This run uses the IHP SG13G2 PDK with a modified .lib file. The gates' delay, capacitance and power values were changed, so the results differ from those of the original IHP SG13G2. The other PDK files (.lef, .gds, wire RC) are unchanged.

--- config.mk ---
export PLATFORM = ihp-sg13g2
export DESIGN_NAME = lsu_ctrl
export DESIGN_NICKNAME = d
export VERILOG_FILES = /design/src/rtl/lsu_ctrl.sv
export SDC_FILE = /design/constraint.sdc
export NUM_CORES = 1
export LEC_CHECK = 0
export BUFFER_PORTS_ARGS = -buffer_cell sg13g2_buf_4
export CORE_MARGIN = 20
export CORE_UTILIZATION = 35
export CTS_CLUSTER_DIAMETER = 200
export DETAILED_ROUTE_END_ITERATION = 8
export LIB_FILES = /design/modified/sg13g2_stdcell_typ_1p20V_25C.lib
export PLACE_DENSITY = 0.67
export RECOVER_POWER = 50
export SLEW_MARGIN = 20
export SYNTH_ARGS = -nofsm -noshare
export SYNTH_HDL_FRONTEND = slang
export SYNTH_SLANG_ARGS = --single-unit
--- constraint.sdc ---
create_clock -name clk -period 2.71 [get_ports clk]
set_clock_uncertainty 0.05 [all_clocks]
set_input_delay 0 -clock clk [delete_from_list [all_inputs] [get_ports clk]]
set_output_delay 0 -clock clk [all_outputs]
set_load 0.05 [all_outputs]
--- src/rtl/lsu_ctrl.sv ---
// Load/store unit controller for a 128x32 little-endian data memory with a combinational read port.
// Handles byte/half/word loads with sign/zero extension and sub-word stores by read-modify-write.
module lsu_ctrl (
    input  logic        clk,
    input  logic        rst_n,
    input  logic        req,
    input  logic        we,
    input  logic [1:0]  size,
    input  logic        sign_ext,
    input  logic [8:0]  addr,
    input  logic [31:0] wdata,
    output logic [31:0] rdata,
    output logic        done,
    output logic        busy,
    output logic        misalign,
    output logic        dm_we,
    output logic [6:0]  dm_addr,
    output logic [31:0] dm_din,
    input  logic [31:0] dm_dout
);

    typedef enum logic [2:0] {IDLE, LD, RMW_RD, WR, ERR, FIN} state_t;

    state_t      state;
    logic [1:0]  size_q;
    logic [1:0]  lane_q;
    logic        sx_q;
    logic [31:0] merge_q;
    logic        done_q;
    logic        busy_q;
    logic        mis_q;
    logic        we_q;

    logic        mis_in;
    logic [7:0]  byte_sel;
    logic [15:0] half_sel;
    logic [31:0] load_val;
    logic [31:0] merged;

    always_comb begin
        mis_in = (size == 2'b11)
               | ((size == 2'b01) & addr[0])
               | ((size == 2'b10) & (addr[1:0] != 2'b00));
    end

    always_comb begin
        byte_sel = dm_dout[{lane_q, 3'b000} +: 8];
        half_sel = lane_q[1] ? dm_dout[31:16] : dm_dout[15:0];
        case (size_q)
            2'b00:   load_val = {{24{sx_q & byte_sel[7]}}, byte_sel};
            2'b01:   load_val = {{16{sx_q & half_sel[15]}}, half_sel};
            default: load_val = dm_dout;
        endcase
    end

    // merge_q holds the right-aligned store data until RMW_RD folds it into the read word
    always_comb begin
        merged = dm_dout;
        if (size_q == 2'b00)
            merged[{lane_q, 3'b000} +: 8] = merge_q[7:0];
        else
            merged[{lane_q[1], 4'b0000} +: 16] = merge_q[15:0];
    end

    // Output flags are registered alongside the state and describe the state being entered
    always_ff @(posedge clk) begin
        if (!rst_n) begin
            state   <= IDLE;
            rdata   <= '0;
            dm_addr <= '0;
            merge_q <= '0;
            size_q  <= '0;
            lane_q  <= '0;
            sx_q    <= 1'b0;
            done_q  <= 1'b0;
            busy_q  <= 1'b0;
            mis_q   <= 1'b0;
            we_q    <= 1'b0;
        end else begin
            case (state)
                IDLE: begin
                    done_q <= 1'b0;
                    mis_q  <= 1'b0;
                    we_q   <= 1'b0;
                    busy_q <= 1'b0;
                    if (req) begin
                        dm_addr <= addr[8:2];
                        size_q  <= size;
                        lane_q  <= addr[1:0];
                        sx_q    <= sign_ext;
                        merge_q <= wdata;
                        busy_q  <= 1'b1;
                        if (mis_in) begin
                            state <= ERR;
                        end else if (!we) begin
                            state <= LD;
                        end else if (size == 2'b10) begin
                            state <= WR;
                            we_q  <= 1'b1;
                        end else begin
                            state <= RMW_RD;
                        end
                    end
                end
                LD: begin
                    rdata  <= load_val;
                    done_q <= 1'b1;
                    state  <= FIN;
                end
                RMW_RD: begin
                    merge_q <= merged;
                    we_q    <= 1'b1;
                    state   <= WR;
                end
                WR: begin
                    we_q   <= 1'b0;
                    done_q <= 1'b1;
                    state  <= FIN;
                end
                ERR: begin
                    done_q <= 1'b1;
                    mis_q  <= 1'b1;
                    state  <= FIN;
                end
                FIN: begin
                    done_q <= 1'b0;
                    mis_q  <= 1'b0;
                    busy_q <= 1'b0;
                    state  <= IDLE;
                end
                default: begin
                    done_q <= 1'b0;
                    mis_q  <= 1'b0;
                    busy_q <= 1'b0;
                    we_q   <= 1'b0;
                    state  <= IDLE;
                end
            endcase
        end
    end

    // Gating with rst_n keeps a reset cycle from writing memory or signalling completion
    assign done     = done_q & rst_n;
    assign busy     = busy_q & rst_n;
    assign misalign = mis_q & rst_n;
    assign dm_we    = we_q & rst_n;
    assign dm_din   = merge_q;

endmodule

--- ihp-sg13g2_excerpts/config.mk ---
# Some lines of ihp-sg13g2/config.mk
# The design's config.mk overrides what is set with ?=.
export DONT_USE_CELLS += \
sg13g2_lgcp_1 \
sg13g2_sighold \
sg13g2_slgcp_1 \
sg13g2_dfrbp_2
export IO_PLACER_V ?= Metal2
export IO_PLACER_H ?= Metal3
export CORE_MARGIN ?= 17.5
export PLACE_DENSITY ?= 0.65
export MIN_ROUTING_LAYER    ?= Metal2
export MAX_ROUTING_LAYER    ?= Metal5
--- ihp-sg13g2_excerpts/tech.lef ---
# Some lines of ihp-sg13g2/lef/sg13g2_tech.lef
LAYER Metal2
  TYPE ROUTING ;
  DIRECTION VERTICAL ;
  PITCH 0.48 ;
  WIDTH 0.20 ;
END Metal2
LAYER Metal3
  TYPE ROUTING ;
  DIRECTION HORIZONTAL ;
  PITCH 0.42 ;
  WIDTH 0.20 ;
END Metal3
LAYER Metal4
  TYPE ROUTING ;
  DIRECTION VERTICAL ;
  PITCH 0.48 ;
  WIDTH 0.20 ;
END Metal4
LAYER Metal5
  TYPE ROUTING ;
  DIRECTION HORIZONTAL ;
  PITCH 0.42 ;
  WIDTH 0.20 ;
END Metal5
# Some lines of ihp-sg13g2/lef/sg13g2_stdcell.lef
SITE CoreSite
  CLASS CORE ;
  SIZE 0.48 BY 3.78 ;
END CoreSite
--- ihp-sg13g2_excerpts/setRC.tcl ---
# Some lines of ihp-sg13g2/setRC.tcl
# kohm/um and pF/um, for estimates until the routed wires are extracted.
set_layer_rc -layer Metal2 -resistance 2.53519E-03 -capacitance 1.69121E-04
set_layer_rc -layer Metal3 -resistance 1.54329E-03 -capacitance 1.82832E-04
set_layer_rc -layer Metal4 -resistance 6.31424E-04 -capacitance 1.66454E-04
set_layer_rc -layer Metal5 -resistance 6.84051E-04 -capacitance 8.57431E-05
set_wire_rc -signal -resistance 2.07259E-03 -capacitance 1.73072E-04
set_wire_rc -clock -resistance 2.48603E-03 -capacitance 1.44812E-04
--- ihp-sg13g2_excerpts/modified/cells.lib ---
/* Modified .lib (not the original IHP SG13G2 values) */
/* Excerpt of the modified library that the flow read. It holds, for a selection of cell families,
   the type with the most instances after synthesis of run 1. Some cells of the worst setup path
   after synthesis of run 1 are included. Delay tables are given for some arcs of that path, cut to
   the rows and columns near its slews and loads. Further tables are examples, with their first few
   index points only. Everything else is left out. */
/* /design/modified/sg13g2_stdcell_typ_1p20V_25C.lib (modified) */
library (sg13g2_stdcell_typ_1p20V_25C) {
  delay_model : table_lookup;
  capacitive_load_unit (1,pf);
  leakage_power_unit : "1pW";
  time_unit : "1ns";
  voltage_unit : "1V";
  nom_voltage : 1.2;
  power_lut_template (POWER_7x7ds1) {
    variable_1 : input_transition_time;
    variable_2 : total_output_net_capacitance;
  }
  lu_table_template (TIMING_DELAY_7x7ds1) {
    variable_1 : input_net_transition;
    variable_2 : total_output_net_capacitance;
  }
  power_lut_template (passive_POWER_7x1ds1) {
    variable_1 : input_transition_time;
  }
  cell (sg13g2_a21oi_1) {
    area : 9.072;
    cell_leakage_power : 235.823;
    pin (Y) {
      direction : "output";
      function : "!((A1*A2)+B1)";
      timing () {
        related_pin : "A1";
        timing_sense : negative_unate;
        timing_type : combinational;
        cell_rise (TIMING_DELAY_7x7ds1) {
          index_1 ("0.0186, 0.0966");
          index_2 ("0.001, 0.0234, 0.039");
          values ( \
            "0.0745872, 0.284138, 0.42729", \
            "0.11551, 0.335748, 0.479574" \
          );
        }
      }
      internal_power () {
        related_pin : "B1";
        rise_power (POWER_7x7ds1) {
          index_1 ("0.0186, 0.0966, 0.174");
          index_2 ("0.001, 0.0234, 0.039");
          values ( \
            "0.00238116, 0.00285625, 0.00281243", \
            "0.00231805, 0.00259201, 0.00264301", \
            "0.00248156, 0.00251073, 0.00257391" \
          );
        }
      }
    }
    pin (A1) {
      direction : "input";
      capacitance : 0.00229058;
    }
    pin (A2) {
      direction : "input";
      capacitance : 0.00231761;
    }
    pin (B1) {
      direction : "input";
      capacitance : 0.0021875;
    }
  }
  cell (sg13g2_and2_1) {
    area : 9.072;
    cell_leakage_power : 255.955;
    pin (X) {
      direction : "output";
      function : "(A*B)";
      timing () {
        related_pin : "B";
        timing_sense : positive_unate;
        timing_type : combinational;
        cell_fall (TIMING_DELAY_7x7ds1) {
          index_1 ("0.0966, 0.174");
          index_2 ("0.001, 0.0234, 0.039");
          values ( \
            "0.124628, 0.198422, 0.243474", \
            "0.154703, 0.230222, 0.275428" \
          );
        }
      }
    }
    pin (A) {
      direction : "input";
      capacitance : 0.00195777;
    }
    pin (B) {
      direction : "input";
      capacitance : 0.00195281;
    }
  }
  cell (sg13g2_buf_1) {
    area : 7.2576;
    cell_leakage_power : 175.404;
    pin (X) {
      direction : "output";
      function : "A";
    }
    pin (A) {
      direction : "input";
      capacitance : 0.00226339;
    }
  }
  cell (sg13g2_buf_4) {
    area : 14.5152;
    pin (X) {
      direction : "output";
      function : "A";
      timing () {
        related_pin : "A";
        timing_sense : positive_unate;
        timing_type : combinational;
        cell_fall (TIMING_DELAY_7x7ds1) {
          index_1 ("0.0186, 0.0966, 0.174");
          index_2 ("0.001, 0.0936");
          values ( \
            "0.0861735, 0.174771", \
            "0.137786, 0.227776", \
            "0.171844, 0.264713" \
          );
        }
      }
    }
    pin (A) {
      direction : "input";
      capacitance : 0.00370215;
    }
  }
  cell (sg13g2_buf_8) {
    area : 23.5872;
    pin (X) {
      direction : "output";
      function : "A";
      timing () {
        related_pin : "A";
        timing_sense : positive_unate;
        timing_type : combinational;
        cell_rise (TIMING_DELAY_7x7ds1) {
          index_1 ("0.0186, 0.0966");
          index_2 ("0.001, 0.1872");
          values ( \
            "0.0771012, 0.177621", \
            "0.129276, 0.231419" \
          );
        }
      }
    }
    pin (A) {
      direction : "input";
      capacitance : 0.00856578;
    }
  }
  cell (sg13g2_dfrbpq_1) {
    area : 48.9888;
    cell_leakage_power : 1158.87;
    pin (Q) {
      direction : "output";
      function : "IQ";
      timing () {
        related_pin : "CLK";
        timing_sense : non_unate;
        timing_type : rising_edge;
        cell_rise (TIMING_DELAY_7x7ds1) {
          index_1 ("0.0186, 0.0966");
          index_2 ("0.001, 0.0234, 0.039");
          values ( \
            "0.193827, 0.274729, 0.328441", \
            "0.240415, 0.32203, 0.375886" \
          );
        }
      }
    }
    pin (CLK) {
      direction : "input";
      capacitance : 0.00296356;
      internal_power () {
        rise_power (passive_POWER_7x1ds1) {
          index_1 ("0.0186, 0.0966, 0.174");
          values ( \
            "0.0129248, 0.0124728, 0.0125037" \
          );
        }
      }
    }
    pin (D) {
      direction : "input";
      capacitance : 0.00151899;
    }
    pin (RESET_B) {
      direction : "input";
      capacitance : 0.00544273;
    }
    ff (IQ,IQN) {
      clear : "RESET_B'";
      clocked_on : "CLK";
      next_state : "D";
    }
  }
  cell (sg13g2_inv_1) {
    area : 5.4432;
    cell_leakage_power : 96.3949;
    pin (Y) {
      direction : "output";
      function : "!(A)";
      timing () {
        related_pin : "A";
        timing_sense : negative_unate;
        timing_type : combinational;
        cell_rise (TIMING_DELAY_7x7ds1) {
          index_1 ("0.0186, 0.0966");
          index_2 ("0.001, 0.0234");
          values ( \
            "0.0357826, 0.147721", \
            "0.0693101, 0.221639" \
          );
        }
      }
    }
    pin (A) {
      direction : "input";
      capacitance : 0.00232263;
    }
  }
  cell (sg13g2_mux2_1) {
    area : 18.144;
    cell_leakage_power : 293.143;
    pin (X) {
      direction : "output";
      function : "(!S*A0)+(S*A1)";
      timing () {
        related_pin : "A0";
        timing_sense : positive_unate;
        timing_type : combinational;
        cell_rise (TIMING_DELAY_7x7ds1) {
          index_1 ("0.0186, 0.0966");
          index_2 ("0.001, 0.0234");
          values ( \
            "0.0754296, 0.142855", \
            "0.109336, 0.177079" \
          );
        }
      }
    }
    pin (A0) {
      direction : "input";
      capacitance : 0.00308641;
    }
    pin (A1) {
      direction : "input";
      capacitance : 0.00320192;
    }
    pin (S) {
      direction : "input";
      capacitance : 0.00560584;
    }
  }
  cell (sg13g2_nand2_1) {
    area : 7.2576;
    cell_leakage_power : 126.743;
    pin (Y) {
      direction : "output";
      function : "!(A*B)";
    }
    pin (A) {
      direction : "input";
      capacitance : 0.00236646;
    }
    pin (B) {
      direction : "input";
      capacitance : 0.00244206;
    }
  }
  cell (sg13g2_nand3b_1) {
    area : 12.7008;
    pin (Y) {
      direction : "output";
      function : "!(!A_N*B*C)";
      timing () {
        related_pin : "A_N";
        timing_sense : positive_unate;
        timing_type : combinational;
        cell_fall (TIMING_DELAY_7x7ds1) {
          index_1 ("0.0186, 0.0966");
          index_2 ("0.001, 0.0234");
          values ( \
            "0.129452, 0.363897", \
            "0.183105, 0.417583" \
          );
        }
      }
    }
    pin (A_N) {
      direction : "input";
      capacitance : 0.0018225;
    }
    pin (B) {
      direction : "input";
      capacitance : 0.00243793;
    }
    pin (C) {
      direction : "input";
      capacitance : 0.00245167;
    }
  }
  cell (sg13g2_nand4_1) {
    area : 10.8864;
    pin (Y) {
      direction : "output";
      function : "!(A*B*C*D)";
      timing () {
        related_pin : "C";
        timing_sense : negative_unate;
        timing_type : combinational;
        cell_fall (TIMING_DELAY_7x7ds1) {
          index_1 ("0.0186, 0.0966");
          index_2 ("0.001, 0.0234, 0.039");
          values ( \
            "0.134622, 0.437094, 0.645356", \
            "0.178228, 0.488073, 0.697044" \
          );
        }
      }
    }
    pin (A) {
      direction : "input";
      capacitance : 0.00235424;
    }
    pin (B) {
      direction : "input";
      capacitance : 0.00246848;
    }
    pin (C) {
      direction : "input";
      capacitance : 0.00248384;
    }
    pin (D) {
      direction : "input";
      capacitance : 0.00245946;
    }
  }
  cell (sg13g2_nor2_1) {
    area : 7.2576;
    cell_leakage_power : 144.287;
    pin (Y) {
      direction : "output";
      function : "!(A+B)";
      timing () {
        related_pin : "A";
        timing_sense : negative_unate;
        timing_type : combinational;
        cell_rise (TIMING_DELAY_7x7ds1) {
          index_1 ("0.0186, 0.0966");
          index_2 ("0.001, 0.0234");
          values ( \
            "0.0675361, 0.278396", \
            "0.105633, 0.328504" \
          );
        }
      }
    }
    pin (A) {
      direction : "input";
      capacitance : 0.00255417;
    }
    pin (B) {
      direction : "input";
      capacitance : 0.00245201;
    }
  }
  cell (sg13g2_o21ai_1) {
    area : 9.072;
    cell_leakage_power : 249.481;
    pin (Y) {
      direction : "output";
      function : "!((A1+A2)*B1)";
      timing () {
        related_pin : "A1";
        timing_sense : negative_unate;
        timing_type : combinational;
        cell_rise (TIMING_DELAY_7x7ds1) {
          index_1 ("0.0186, 0.0966");
          index_2 ("0.001, 0.0234, 0.039");
          values ( \
            "0.0601573, 0.201264, 0.297886", \
            "0.0858135, 0.230429, 0.327305" \
          );
        }
      }
      internal_power () {
        related_pin : "B1";
        rise_power (POWER_7x7ds1) {
          index_1 ("0.0186, 0.0966");
          index_2 ("0.001, 0.0234");
          values ( \
            "0.00193328, 0.00251954", \
            "0.0017582, 0.0022501" \
          );
        }
      }
    }
    pin (A1) {
      direction : "input";
      capacitance : 0.0034727;
    }
    pin (A2) {
      direction : "input";
      capacitance : 0.00344082;
    }
    pin (B1) {
      direction : "input";
      capacitance : 0.00330592;
    }
  }
  cell (sg13g2_or2_1) {
    area : 9.072;
    cell_leakage_power : 155.108;
    pin (X) {
      direction : "output";
      function : "(A+B)";
      timing () {
        related_pin : "B";
        timing_sense : positive_unate;
        timing_type : combinational;
        cell_rise (TIMING_DELAY_7x7ds1) {
          index_1 ("0.0186, 0.0966");
          index_2 ("0.001, 0.0234");
          values ( \
            "0.0725451, 0.163764", \
            "0.120047, 0.212235" \
          );
        }
      }
    }
    pin (A) {
      direction : "input";
      capacitance : 0.00239469;
    }
    pin (B) {
      direction : "input";
      capacitance : 0.00222821;
    }
  }
  cell (sg13g2_tiehi) {
    area : 7.2576;
    cell_leakage_power : 80.1312;
    pin (L_HI) {
      direction : "output";
      function : "1";
    }
  }
}
(results with the modified .lib)
# [Use of the excerpt's cells after synthesis of run 1]
[synth_cells_by_type] cell="o21ai_1" count=98 area_um2=889.1
[synth_cells_by_type] cell="dfrbpq_1" count=83 area_um2=4066.1
[synth_cells_by_type] cell="a21oi_1" count=66 area_um2=598.8
[synth_cells_by_type] cell="nand2_1" count=55 area_um2=399.2
[synth_cells_by_type] cell="nor2_1" count=33 area_um2=239.5
[synth_cells_by_type] cell="and2_1" count=27 area_um2=244.9
[synth_cells_by_type] cell="buf_1" count=23 area_um2=166.9
[synth_cells_by_type] cell="mux2_1" count=19 area_um2=344.7
[synth_cells_by_type] cell="inv_1" count=16 area_um2=87.1
[synth_cells_by_type] cell="or2_1" count=8 area_um2=72.6
[synth_cells_by_type] cell="buf_4" count=7 area_um2=101.6
[synth_cells_by_type] cell="buf_8" count=4 area_um2=94.3
[synth_cells_by_type] cell="nand4_1" count=4 area_um2=43.5
[synth_cells_by_type] cell="nand3b_1" count=3 area_um2=38.1
[synth_cells_by_type] cell="tiehi" count=1 area_um2=7.3
[synth_cells_by_type] cell="other types (15)" count=111 area_um2=1251.0
[synth_cells_by_type] cell="all cells" count=558 area_um2=8644.6

# [Slew, load and delay along the worst setup path after synthesis of run 1]
# No wires, ideal clock.
[synth_launch] path_kind="reg-to-reg" launch_clk_at_ns=0.0000
[synth_arcs] cell="dfrbpq_1" arc="CLK to Q" edges="rise to rise" input_transition_ns=0.0000 fanout=1 load_cap_pF=0.0087 arc_delay_ns=0.2105 t_out_ns=0.2105
[synth_arcs] cell="buf_8" arc="A to X" edges="rise to rise" input_transition_ns=0.0580 fanout=6 load_cap_pF=0.0190 arc_delay_ns=0.1132 t_out_ns=0.3237
[synth_arcs] cell="or2_1" arc="B to X" edges="rise to rise" input_transition_ns=0.0343 fanout=1 load_cap_pF=0.0027 arc_delay_ns=0.0889 t_out_ns=0.4126
[synth_arcs] cell="buf_2" arc="A to X" edges="rise to rise" input_transition_ns=0.0342 fanout=7 load_cap_pF=0.0179 arc_delay_ns=0.1236 t_out_ns=0.5363
[synth_arcs] cell="nand4_1" arc="C to Y" edges="rise to fall" input_transition_ns=0.0668 fanout=1 load_cap_pF=0.0019 arc_delay_ns=0.1740 t_out_ns=0.7103
[synth_arcs] cell="and2_1" arc="B to X" edges="fall to fall" input_transition_ns=0.1256 fanout=1 load_cap_pF=0.0036 arc_delay_ns=0.1444 t_out_ns=0.8547
[synth_arcs] cell="buf_4" arc="A to X" edges="fall to fall" input_transition_ns=0.0329 fanout=9 load_cap_pF=0.0269 arc_delay_ns=0.1205 t_out_ns=0.9752
[synth_arcs] cell="nand3b_1" arc="A_N to Y" edges="fall to fall" input_transition_ns=0.0492 fanout=1 load_cap_pF=0.0024 arc_delay_ns=0.1649 t_out_ns=1.1401
[synth_arcs] cell="nand3_1" arc="B to Y" edges="fall to rise" input_transition_ns=0.1200 fanout=1 load_cap_pF=0.0015 arc_delay_ns=0.1080 t_out_ns=1.2481
[synth_path_end] arrival_ns=1.2481 required_time_ns=2.4909 slack_ns=1.2428

(results with the modified .lib)
==> results.py, run 1 <==
metrics = {
    "run_status": {
        "status": "finished, violations left",
        "violations": "fanout limit",
    },
    "route": {
        "drc": 0,
        "wl_metal3_um": 12070,
        "viasPerCell": 5.699,
        "first_pass_iters": 4,
        "wl_um": 26940,
        "vias": 5300,
        "wl_per_cell_um": 28.97,
        "metal2_length_um": 13490,
        "drt-initial-drc-count": 351,
        "metal4WireLength_um": 1386,
        "detail-route-antenna-nets": 0,
    },
    "pwr": {
        "clockPowerShare_pct": 30.8,
        "p_total_w": 0.004737,
        "share_comb_of_total_power_pct": 21.2,
        "max-vdd-ir-drop_v": 0.006602,
        "p_leak_nw": 1127,
        "switching_share_pct": 23.60,
        "switching_power_w": 0.001118,
        "p_int_w": 0.003618,
        "p_per_area_nw_per_um2": 355.8,
        "seqPwrFrac_pct": 48.0,
    },
    "hold_path": {
        "min_path_cells": 6,
        "min_from": "req",
        "min_to": "dm_din[5]$_SDFFE_PN0P_",
        "hold_path_class": "input pin to flip-flop",
    },
    "synth": {
        "synth_most_common_cell": "o21ai_1",
        "synthSimpleGateAreaFrac_pct": 15.55,
        "synth_compound_area_share_pct": 26.08,
        "synthMuxAreaShare_pct": 3.988,
        "yosys_most_used_dff": "dfrbpq_1",
        "ys_seq_area_share_pct": 47.04,
        "yosys_register_bits": 83,
        "synthTopCellsByArea": "dfrbpq_1, o21ai_1, a21oi_1",
        "netlist_instances": 558,
        "synth_commonest_cells": "o21ai_1, dfrbpq_1, a21oi_1",
        "synth.avg_cell_area_sq_um": 15.49,
        "synth_top_cell_by_area": "dfrbpq_1",
        "synth_xor_area_share_pct": 0,
        "ys_warn_count": 1,
        "yosysUniqueCellTypes": 30,
        "synth_area_sq_um": 8646,
        "synth_comb_area_leader": "compound AO/OA/AOI/OAI gates",
        "synth_top_area_share_pct": 47.04,
    },
    "clocking": {
        "clk_latency_ns": 0.44,
        "cts-htree-levels": 4,
        "clk_pin_slew_ns": 0.04,
        "cts_root_buffer": "buf_8",
        "cts_tree": "built",
        "numCtsBuffers": 17,
        "cts_sinks": 83,
        "cts_max_path_buffers": 2,
    },
    "finish": {
        "area_delta_synth_final_pct": 54.00,
        "drive_gt1_share_pct": 14.19,
        "fin_nets": 999,
        "n_fill_cell": 1291,
        "num_antenna_cells": 0,
    },
    "placed_design": {
        "gp_congestion": 0.5721,
        "hpwl_um": 20740,
        "portBuffers": 154,
    },
    "sta": {
        "setup_tns_ns": 0,
        "relSlewSlack_pct": 84.20,
        "worst_slew_pin_slew_ns": 0.3962,
        "max_freq_mhz": 408.4,
        "final-setup-viol-count": 0,
        "fanout_violations": 1,
        "post-route-period-util_pct": 90.36,
        "rsz0062_at_grt": "false",
        "fin_crit_ns": 2.449,
        "hold_viol": 0,
        "slew_viol_final": 0,
    },
    "setup_path": {
        "r2r_setup_slack_ns": 0.26,
        "worstPathRequired_ns": 2.93,
        "critical_path.startpoint_type": "flip-flop",
        "critPathMaxStageDelay_ns": 0.62,
        "critPathKind": "flip-flop to flip-flop",
        "cp_data_arrival_time_ns": 2.67,
        "crit_chain": "nor2_2 -> buf_2 -> nand2b_2 -> a21oi_2 -> a221oi_1 -> dlygate4sd3_1 -> a21oi_1",
        "reg2regPathDepth": 7,
        "r2r_start": "size_q[0]$_SDFFE_PN0P_",
        "end_kind": "flip-flop",
        "crit_slowest_cell": "dlygate4sd3_1",
        "regToRegEndpoint": "dm_din[10]$_SDFFE_PN0P_",
        "path_max_fanout": 8,
    },
    "floorplan": {
        "die_w_um": 197.2,
        "tap_cells": 0,
        "start_util_pct": 36.43,
        "ioPinCount": 155,
        "rows": 40,
        "die_h_um": 197.2,
        "coreArea_sq_um": 23730,
        "die-area_sq_um": 38870,
    },
    "global_routing": {
        "grt.overflow.total": 0,
        "antenna_found_initial": 0,
        "grt_max_degree": 17,
        "grt_usage_pct": 9.221,
        "grt_pass1_wl_um": 39840,
        "first_global_vias": 5411,
    },
    "flow_run": {
        "drv_cap": 0,
    },
}
-- metrics by stage --
stage | worst slack (ns) | instance area [sq um] | util [%] | hold slack [ns] | instances
2_1_floorplan | 1.243 | 9241 | - | 0.1156 | 640
3_3_place_gp | 0.6511 | 11360 | 47.85 | 0.2493 | 798
3_5_place_dp | 0.5796 | 11360 | 47.85 | 0.2531 | 798
4_1_cts | 0.1654 | 13820 | 58.25 | 0.1437 | 926
5_1_grt | 0.04514 | 13310 | 56.10 | 0.2010 | 930
6_report | 0.2612 | 13310 | 56.10 | 0.2041 | 930
-- placed cells by master (no fill, tap or decap), types with 17 or more instances in the layout --
| master | instances |
|---|---|
| buf_1 | 134 |
| o21ai_1 | 98 |
| dlygate4sd3_1 | 98 |
| dfrbpq_1 | 83 |
| tiehi | 83 |
| buf_4 | 79 |
| a21oi_1 | 66 |
| nand2_1 | 54 |
| nor2_1 | 33 |
| and2_1 | 27 |
| a22oi_1 | 26 |
| mux2_1 | 19 |
| a221oi_1 | 17 |
-- flip-flops by register name, indices dropped and copies added, names as in the netlist --
| register | cells |
|---|---|
| rdata | 32 |
| dm_addr | 7 |
| done_q | 1 |
| dm_din | 32 |
| busy_q | 1 |
| sx_q | 1 |
| mis_q | 1 |
| state | 3 |
| lane_q | 2 |
| size_q | 2 |
| we_q | 1 |
-- power by group through the flow --
stage / registers (W) / logic (W) / clock network [W]
2_1_floorplan: 0.00251 / 0.000396 / 0
3_3_place_gp: 0.00230 / 0.000966 / 0
3_5_place_dp: 0.00231 / 0.000979 / 0
4_1_cts: 0.00228 / 0.00109 / 0.00148
5_1_grt: 0.00229 / 0.00108 / 0.00154
6_report: 0.00227 / 0.00101 / 0.00146
-- what timing repair did --
action,4_1_cts,5_1_grt
gates resized for setup,0,2
setup endpoints to repair,0,9
setup buffers,0,4
hold buffers,98,0
endpoints found under the hold margin,79,0
-- per-layer routing --
layer / global-route usage [%] / share of wire (%) / vias up
Metal4: 0.2511 / 5.1 / 2
Metal1: - / - / 2672
Metal5: 0 / 0.0037 / -
Metal3: 14.61 / 45 / 197
Metal2: 22.98 / 50 / 2429
-- worst max-delay path by stage --
| stage | to | cells after the start | start |
|---|---|---|---|
| after floorplan | dm_din[15]$_SDFFE_PN0P_ | 8 | size_q[0]$_SDFFE_PN0P_ |
| after global placement | dm_din[31]$_SDFFE_PN0P_ | 5 | state[2]$_SDFFE_PN0P_ |
| after detailed placement | dm_din[31]$_SDFFE_PN0P_ | 5 | state[2]$_SDFFE_PN0P_ |
| after CTS | dm_addr[3]$_SDFFE_PN0P_ | 6 | state[2]$_SDFFE_PN0P_ |
| after global routing | rdata[19]$_SDFFE_PN0P_ | 8 | state[2]$_SDFFE_PN0P_ |
| final | dm_din[10]$_SDFFE_PN0P_ | 7 | size_q[0]$_SDFFE_PN0P_ |
-- worst max-delay path, delay by kind of cell, from the launching register on --
| family | cells | cell delay (ns) |
|---|---|---|
| buffers and inverters | 2 | 0.88 |
| AO/OA/AOI/OAI | 3 | 0.61 |
| AND/OR/NAND/NOR | 2 | 0.42 |
| flip-flops | 1 | 0.32 |
-- layout make-up --
type	count	area (sq um)	share of cell area, %
sequential	83	4066	30.54
multi-input combinational	404	3948	29.65
timing repair buffer	312	3729	28.00
clock buffer	30	867.3	6.514
tie	83	602.4	4.524
inverter	18	101.6	0.7631
-- cells by family (layout without fill, tap and decap cells) --
| logic type | after synthesis | count (layout) |
|---|---|---|
| AOI/OAI and AO/OA | 224 | 224 |
| buffers and inverters | 70 | 360 |
| DFF | 83 | 83 |
| muxes | 19 | 19 |
| other | 1 | 83 |
| and+or+nand+nor | 161 | 161 |
Note: power is estimated with default switching activity, not from simulation.
==> run 2, diff against run 1 <==
GPL_TIMING_DRIVEN = 0   (was not set)
REMOVE_ABC_BUFFERS = 1   (was not set)
(results with the modified .lib)
==> results.py, run 2 (synthesis results as in run 1) <==
metrics = {
    "route": {
        "vias": 5343,
        "first_pass_iters": 5,
        "wl_per_cell_um": 30.24,
        "viasPerCell": 5.852,
        "detail-route-antenna-nets": 0,
        "drt-initial-drc-count": 346,
        "drc": 0,
        "wl_um": 27610,
    },
    "setup_path": {
        "critPathMaxStageDelay_ns": 0.81,
        "cp_data_arrival_time_ns": 2.88,
        "end_kind": "flip-flop",
        "crit_chain": "buf_1 -> inv_2 -> buf_1 -> a21oi_1 -> mux2_1 -> nor2_1 -> nor3_1",
        "critPathKind": "flip-flop to flip-flop",
        "cpMostUsedCell": "buf_1",
        "path_max_fanout": 8,
        "worstPathRequired_ns": 2.93,
        "worst-path-buf-inv": 3,
        "crit_slowest_cell": "a21oi_1",
        "crit_family": "compound AO/OA/AOI/OAI gates",
        "critical_path.startpoint_type": "flip-flop",
    },
    "floorplan": {
        "coreArea_sq_um": 23730,
        "ioPinCount": 155,
        "tap_cells": 0,
        "die_h_um": 197.2,
        "start_util_pct": 36.43,
        "die-area_sq_um": 38870,
        "rows": 40,
        "die_w_um": 197.2,
    },
    "hold_path": {
        "hold_path_class": "input pin to flip-flop",
    },
    "finish": {
        "num_antenna_cells": 0,
        "n_fill_cell": 1321,
        "final_cell_mix": "buf_1, o21ai_1, buf_4",
        "drive_gt1_share_pct": 16.54,
        "seq_area_sq_um": 4070,
        "layout_commonest_cell": "buf_1",
        "area_delta_synth_final_pct": 51.48,
        "fin_nets": 982,
        "multi_input_area_sq_um": 3950,
        "fin_cells": 913,
        "fin_util_pct": 55.18,
    },
    "clocking": {
        "numCtsBuffers": 17,
        "clk_latency_ns": 0.43,
        "cts_root_buffer": "buf_8",
        "cts_sinks": 83,
        "cts_max_path_buffers": 2,
        "clk_pin_slew_ns": 0.05,
        "cts-htree-levels": 4,
        "cts_tree": "built",
    },
    "sta": {
        "postLayoutSetupSlackWorst_ns": 0.04736,
        "max_freq_mhz": 375.6,
        "fin_crit_ns": 2.663,
        "fanout_violations": 1,
        "slew_viol_final": 0,
        "worst_slew_pin_slew_ns": 0.9057,
        "timing.hold.ws_ns": 0.03246,
        "final-setup-viol-count": 0,
        "post-route-period-util_pct": 98.25,
        "relSlewSlack_pct": 63.88,
        "hold_viol": 0,
    },
    "pwr": {
        "share_comb_of_total_power_pct": 21.4,
        "switching_power_w": 0.001127,
        "max-vdd-ir-drop_v": 0.003334,
        "switching_share_pct": 23.80,
        "seqPwrFrac_pct": 47.9,
        "clockPowerShare_pct": 30.7,
        "p_int_w": 0.003607,
        "p_leak_nw": 1131,
        "p_per_area_nw_per_um2": 361.6,
    },
    "placed_design": {
        "gp_congestion": 0.5562,
        "hpwl_um": 21890,
        "portBuffers": 154,
        "dp.cells": 805,
        "place_ws_ns": -0.6998,
    },
    "global_routing": {
        "antenna_found_initial": 0,
        "grt_usage_pct": 9.401,
        "grt_max_degree": 17,
        "grt.overflow.total": 0,
        "first_global_vias": 5500,
        "grt_pass1_wl_um": 40430,
    },
    "run_status": {
        "status": "finished, violations left",
        "violations": "fanout limit",
    },
    "flow_run": {
        "drv_cap": 0,
    },
}
[run 2: cell count changes in the layout (fill, tap and decap cells not counted), moves of 2 or more]
cell           previous run  this run
buf_8                     1         3
dfrbpq_2                  0         2
dfrbpq_1                 83        81
buf_4                    79        85
dlygate4sd3_1            98        77
buf_2                    14        22
buf_1                   134       122
[run 2: area by class of cell]
cell class / count / area share [%]
flip-flops and latches: 83 / 31.08
multi-input cells: 404 / 30.16
repair buffers: 295 / 26.77
clock buffers: 30 / 6.622
tie cells: 83 / 4.600
inverters: 18 / 0.7758
[run 2: power by group through the flow]
stage	clock, W	sequential, W	combinational, W
global placement	0	0.00231	0.000944
CTS	0.00148	0.00227	0.00109
finish	0.00146	0.00227	0.00101
detailed placement	0	0.00230	0.00101
global route	0.00153	0.00228	0.00108
floorplan	0	0.00252	0.000328
[run 2: worst reg2reg max path: stages (launching register included)]
cell and delay [ns]:
dfrbpq_1 0.31, buf_1 0.30, inv_2 0.15, buf_1 0.26
a21oi_1 0.81, mux2_1 0.31, nor2_1 0.19, nor3_1 0.12
[run 2: metrics by stage]
stage	setup TNS, ns	total power [W]	instance area (sq um)
after global routing	-0.03733	0.004894	13100
after CTS	0	0.004845	13560
after floorplan	0	0.002851	8715
after detailed placement	-9.216	0.003303	11410
after global placement	-24.82	0.003254	10950
final	0	0.004735	13100
[run 2: final timing paths]
path	from	to	slack, ns	depth (start not counted)
setup / recovery	lane_q[1]$_SDFFE_PN0P_	dm_din[23]$_SDFFE_PN0P_	0.05	7
hold / removal	wdata[26]	dm_din[26]$_SDFFE_PN0P_	0.03	5
setup reg to reg	lane_q[1]$_SDFFE_PN0P_	dm_din[23]$_SDFFE_PN0P_	0.05	7
hold reg to reg	rdata[19]$_SDFFE_PN0P_	rdata[19]$_SDFFE_PN0P_	0.35	2
[run 2: layer usage]
metal | track usage [%] | vias up | wire length [um] | share of wire (%)
Metal5 | 0 | - | 22 | 0.080
Metal4 | 0.7075 | 2 | 1302 | 4.7
Metal1 | - | 2649 | - | -
Metal2 | 24.07 | 2487 | 14590 | 53
Metal3 | 14.06 | 205 | 11690 | 42
[run 2: timing repair]
item / 4_1_cts / 5_1_grt
endpoints found under the setup margin: 31 / 16
hold endpoints to repair: 78 / 0
cloned: 0 / 0
gates resized for setup: 14 / 13
pin swaps: 0 / 2
hold buffers: 77 / 0
setup buffers: 0 / 3
==> run 3, diff against run 2 <==
ABC_AREA = 1   (was not set)
PLACE_DENSITY = not set   (was 0.67)
PLACE_DENSITY_LB_ADDON = 0.15   (was not set)
(results with the modified .lib)
==> results.py, run 3 <==
metrics = {
    "pwr": {
        "p_total_w": 0.005062,
        "share_comb_of_total_power_pct": 24.8,
        "p_per_area_nw_per_um2": 369.9,
        "p_int_w": 0.003703,
        "switching_power_w": 0.001358,
        "p_leak_nw": 1244,
        "clockPowerShare_pct": 29.1,
        "switching_share_pct": 26.83,
        "max-vdd-ir-drop_v": 0.006704,
        "seqPwrFrac_pct": 46.1,
    },
    "synth": {
        "synth_area_sq_um": 9297,
        "synth_top_cell_by_area": "dfrbpq_1",
        "yosys_register_bits": 83,
        "synthTopCellsByArea": "dfrbpq_1, o21ai_1, a21oi_1",
        "synth_top_area_share_pct": 43.74,
        "netlist_instances": 710,
        "yosys_most_used_dff": "dfrbpq_1",
        "ys_seq_area_share_pct": 43.74,
        "yosysUniqueCellTypes": 25,
        "synth_commonest_cells": "o21ai_1, inv_1, a21oi_1",
        "ys_warn_count": 1,
        "synth.avg_cell_area_sq_um": 13.09,
        "synth_most_common_cell": "o21ai_1",
    },
    "clocking": {
        "cts_sinks": 83,
        "clk_latency_ns": 0.43,
        "clk_pin_slew_ns": 0.05,
        "cts_max_path_buffers": 2,
        "cts-htree-levels": 4,
        "cts_root_buffer": "buf_8",
        "cts_tree": "built",
        "numCtsBuffers": 17,
    },
    "finish": {
        "area_delta_synth_final_pct": 47.21,
        "final_cell_mix": "o21ai_1, buf_1, inv_1",
        "fin_nets": 1140,
        "seq_area_sq_um": 4066,
        "n_fill_cell": 1569,
        "num_antenna_cells": 0,
        "drive_gt1_share_pct": 13.73,
        "fin_util_pct": 52.98,
        "layout_commonest_cell": "o21ai_1",
        "fin_area_sq_um": 13690,
        "multi_input_area_sq_um": 3903,
    },
    "sta": {
        "setup_tns_ns": 0,
        "fin_crit_ns": 2.577,
        "fanout_violations": 1,
        "relSlewSlack_pct": 75.76,
        "slew_viol_final": 0,
        "max_freq_mhz": 388.0,
        "hold_viol": 0,
        "timing.hold.ws_ns": 0.02712,
        "rsz0062_at_grt": "false",
        "final-setup-viol-count": 0,
        "worst_slew_pin_slew_ns": 0.6077,
        "post-route-period-util_pct": 95.10,
    },
    "floorplan": {
        "tap_cells": 0,
        "die_h_um": 203.0,
        "ioPinCount": 155,
        "start_util_pct": 35.99,
        "die-area_sq_um": 41200,
        "coreArea_sq_um": 25830,
        "die_w_um": 203.0,
        "rows": 42,
    },
    "hold_path": {
        "min_path_cells": 5,
        "min_to": "dm_din[15]$_SDFFE_PN0P_",
        "hold_path_class": "input pin to flip-flop",
        "min_from": "dm_dout[15]",
    },
    "setup_path": {
        "reg2regPathDepth": 10,
        "critPathKind": "flip-flop to flip-flop",
        "cp_data_arrival_time_ns": 2.80,
        "regToRegEndpoint": "dm_din[2]$_SDFFE_PN0P_",
        "worstPathRequired_ns": 2.94,
        "end_kind": "flip-flop",
        "crit_slowest_cell": "buf_1",
        "critPathMaxStageDelay_ns": 0.31,
        "cpMostUsedCell": "buf_1",
        "r2r_start": "state[0]$_SDFFE_PN0P_",
        "path_max_fanout": 8,
        "crit_chain": "nor2_2 -> buf_1 -> nand2_2 -> buf_1 -> buf_1 -> nor3_2 -> buf_2 -> buf_2 -> nor3_1 -> nor2_1",
        "critical_path.startpoint_type": "flip-flop",
        "r2r_setup_slack_ns": 0.13,
    },
    "global_routing": {
        "antenna_found_initial": 0,
        "grt.overflow.total": 0,
        "grt_usage_pct": 9.417,
        "first_global_vias": 5826,
        "grt_max_degree": 17,
        "grt_pass1_wl_um": 42980,
    },
    "route": {
        "viasPerCell": 5.346,
        "vias": 5726,
        "wl_metal3_um": 12690,
        "detail-route-antenna-nets": 0,
        "drc": 0,
        "wl_um": 28840,
        "metal2_length_um": 14890,
        "first_pass_iters": 4,
        "drt-initial-drc-count": 282,
        "wl_per_cell_um": 26.93,
        "metal4WireLength_um": 1248,
    },
    "placed_design": {
        "portBuffers": 154,
        "placed_cell_area_sq_um": 12050,
        "hpwl_um": 22870,
        "gp_congestion": 0.5376,
    },
    "run_status": {
        "status": "finished, violations left",
        "violations": "fanout limit",
    },
    "flow_run": {
        "drv_cap": 0,
    },
}
## run 3: changes by cell type in the layout (fill, tap and decap cells not counted), moves of 17 or more
cell,delta
a221oi_1,-17
mux2_1,-19
a21oi_1,+34
and2_1,-22
inv_1,+111
o21ai_1,+93
nand2_1,+19
a22oi_1,-26
## run 3: how the worst max path moves through the flow
stage / slack (ns) / depth (start not counted) / to / start
after floorplan: 0.07 / 6 / rdata[10]$_SDFFE_PN0P_ / state[1]$_SDFFE_PN0P_
after global placement: -1.92 / 6 / rdata[12]$_SDFFE_PN0P_ / state[1]$_SDFFE_PN0P_
after detailed placement: -0.33 / 11 / dm_din[25]$_SDFFE_PN0P_ / state[1]$_SDFFE_PN0P_
after CTS: 0.002 / 12 / rdata[17]$_SDFFE_PN0P_ / size_q[1]$_SDFFE_PN0P_
after global routing: 0.01 / 12 / rdata[18]$_SDFFE_PN0P_ / size_q[1]$_SDFFE_PN0P_
final: 0.13 / 10 / dm_din[2]$_SDFFE_PN0P_ / state[0]$_SDFFE_PN0P_
## run 3: metrics by stage
| step | instances | setup slack (ns) |
|---|---|---|
| final | 1071 | 0.1329 |
| after global routing | 1071 | 0.01074 |
| after CTS | 1068 | 0.001737 |
| after detailed placement | 962 | -0.3334 |
| after global placement | 892 | -1.916 |
| after floorplan | 738 | 0.06572 |
## run 3: what timing repair did
action	CTS	global route
resized for setup	7	12
setup buffers	1	2
endpoints found under the setup margin	33	44
hold buffers	75	1
pin swaps	1	1
hold endpoints to repair	72	1
## run 3: critical path: cells and delay by family (launching register included)
kind / cells / cell delay, ns
buf+inv: 5 / 1.34
simple gates: 5 / 0.78
flops: 1 / 0.26
## run 3: power groups by stage
stage / Combinational (W) / Sequential (W) / Clock, W
2_1_floorplan: 0.000453 / 0.00266 / 0
3_3_place_gp: 0.00123 / 0.00239 / 0
3_5_place_dp: 0.00130 / 0.00237 / 0
4_1_cts: 0.00138 / 0.00234 / 0.00150
5_1_grt: 0.00138 / 0.00235 / 0.00156
6_report: 0.00126 / 0.00233 / 0.00147
## run 3: metal layers
layer	GRT usage [%]	vias up	part of all wire [%]
Metal3	14.76	167	44
Metal4	0	2	4.3
Metal2	23.93	2558	52
Metal5	0	-	0.021
Metal1	-	2999	-
## run 3: layout make-up
| cell class | count | share of cell area (%) |
|---|---|---|
| tie cells | 83 | 4.401 |
| inverters | 133 | 5.475 |
| multi-input cells | 439 | 28.52 |
| flip-flops and latches | 83 | 29.71 |
| clock buffers | 30 | 6.337 |
| repair buffers | 303 | 25.56 |
## run 3: cell families after synthesis
group           Yosys count  synth area share, %
compound gates          302                30.05
buf+inv                 187                14.29
simple gates            137                11.85
flops                    83                43.74
other cells               1              0.07806
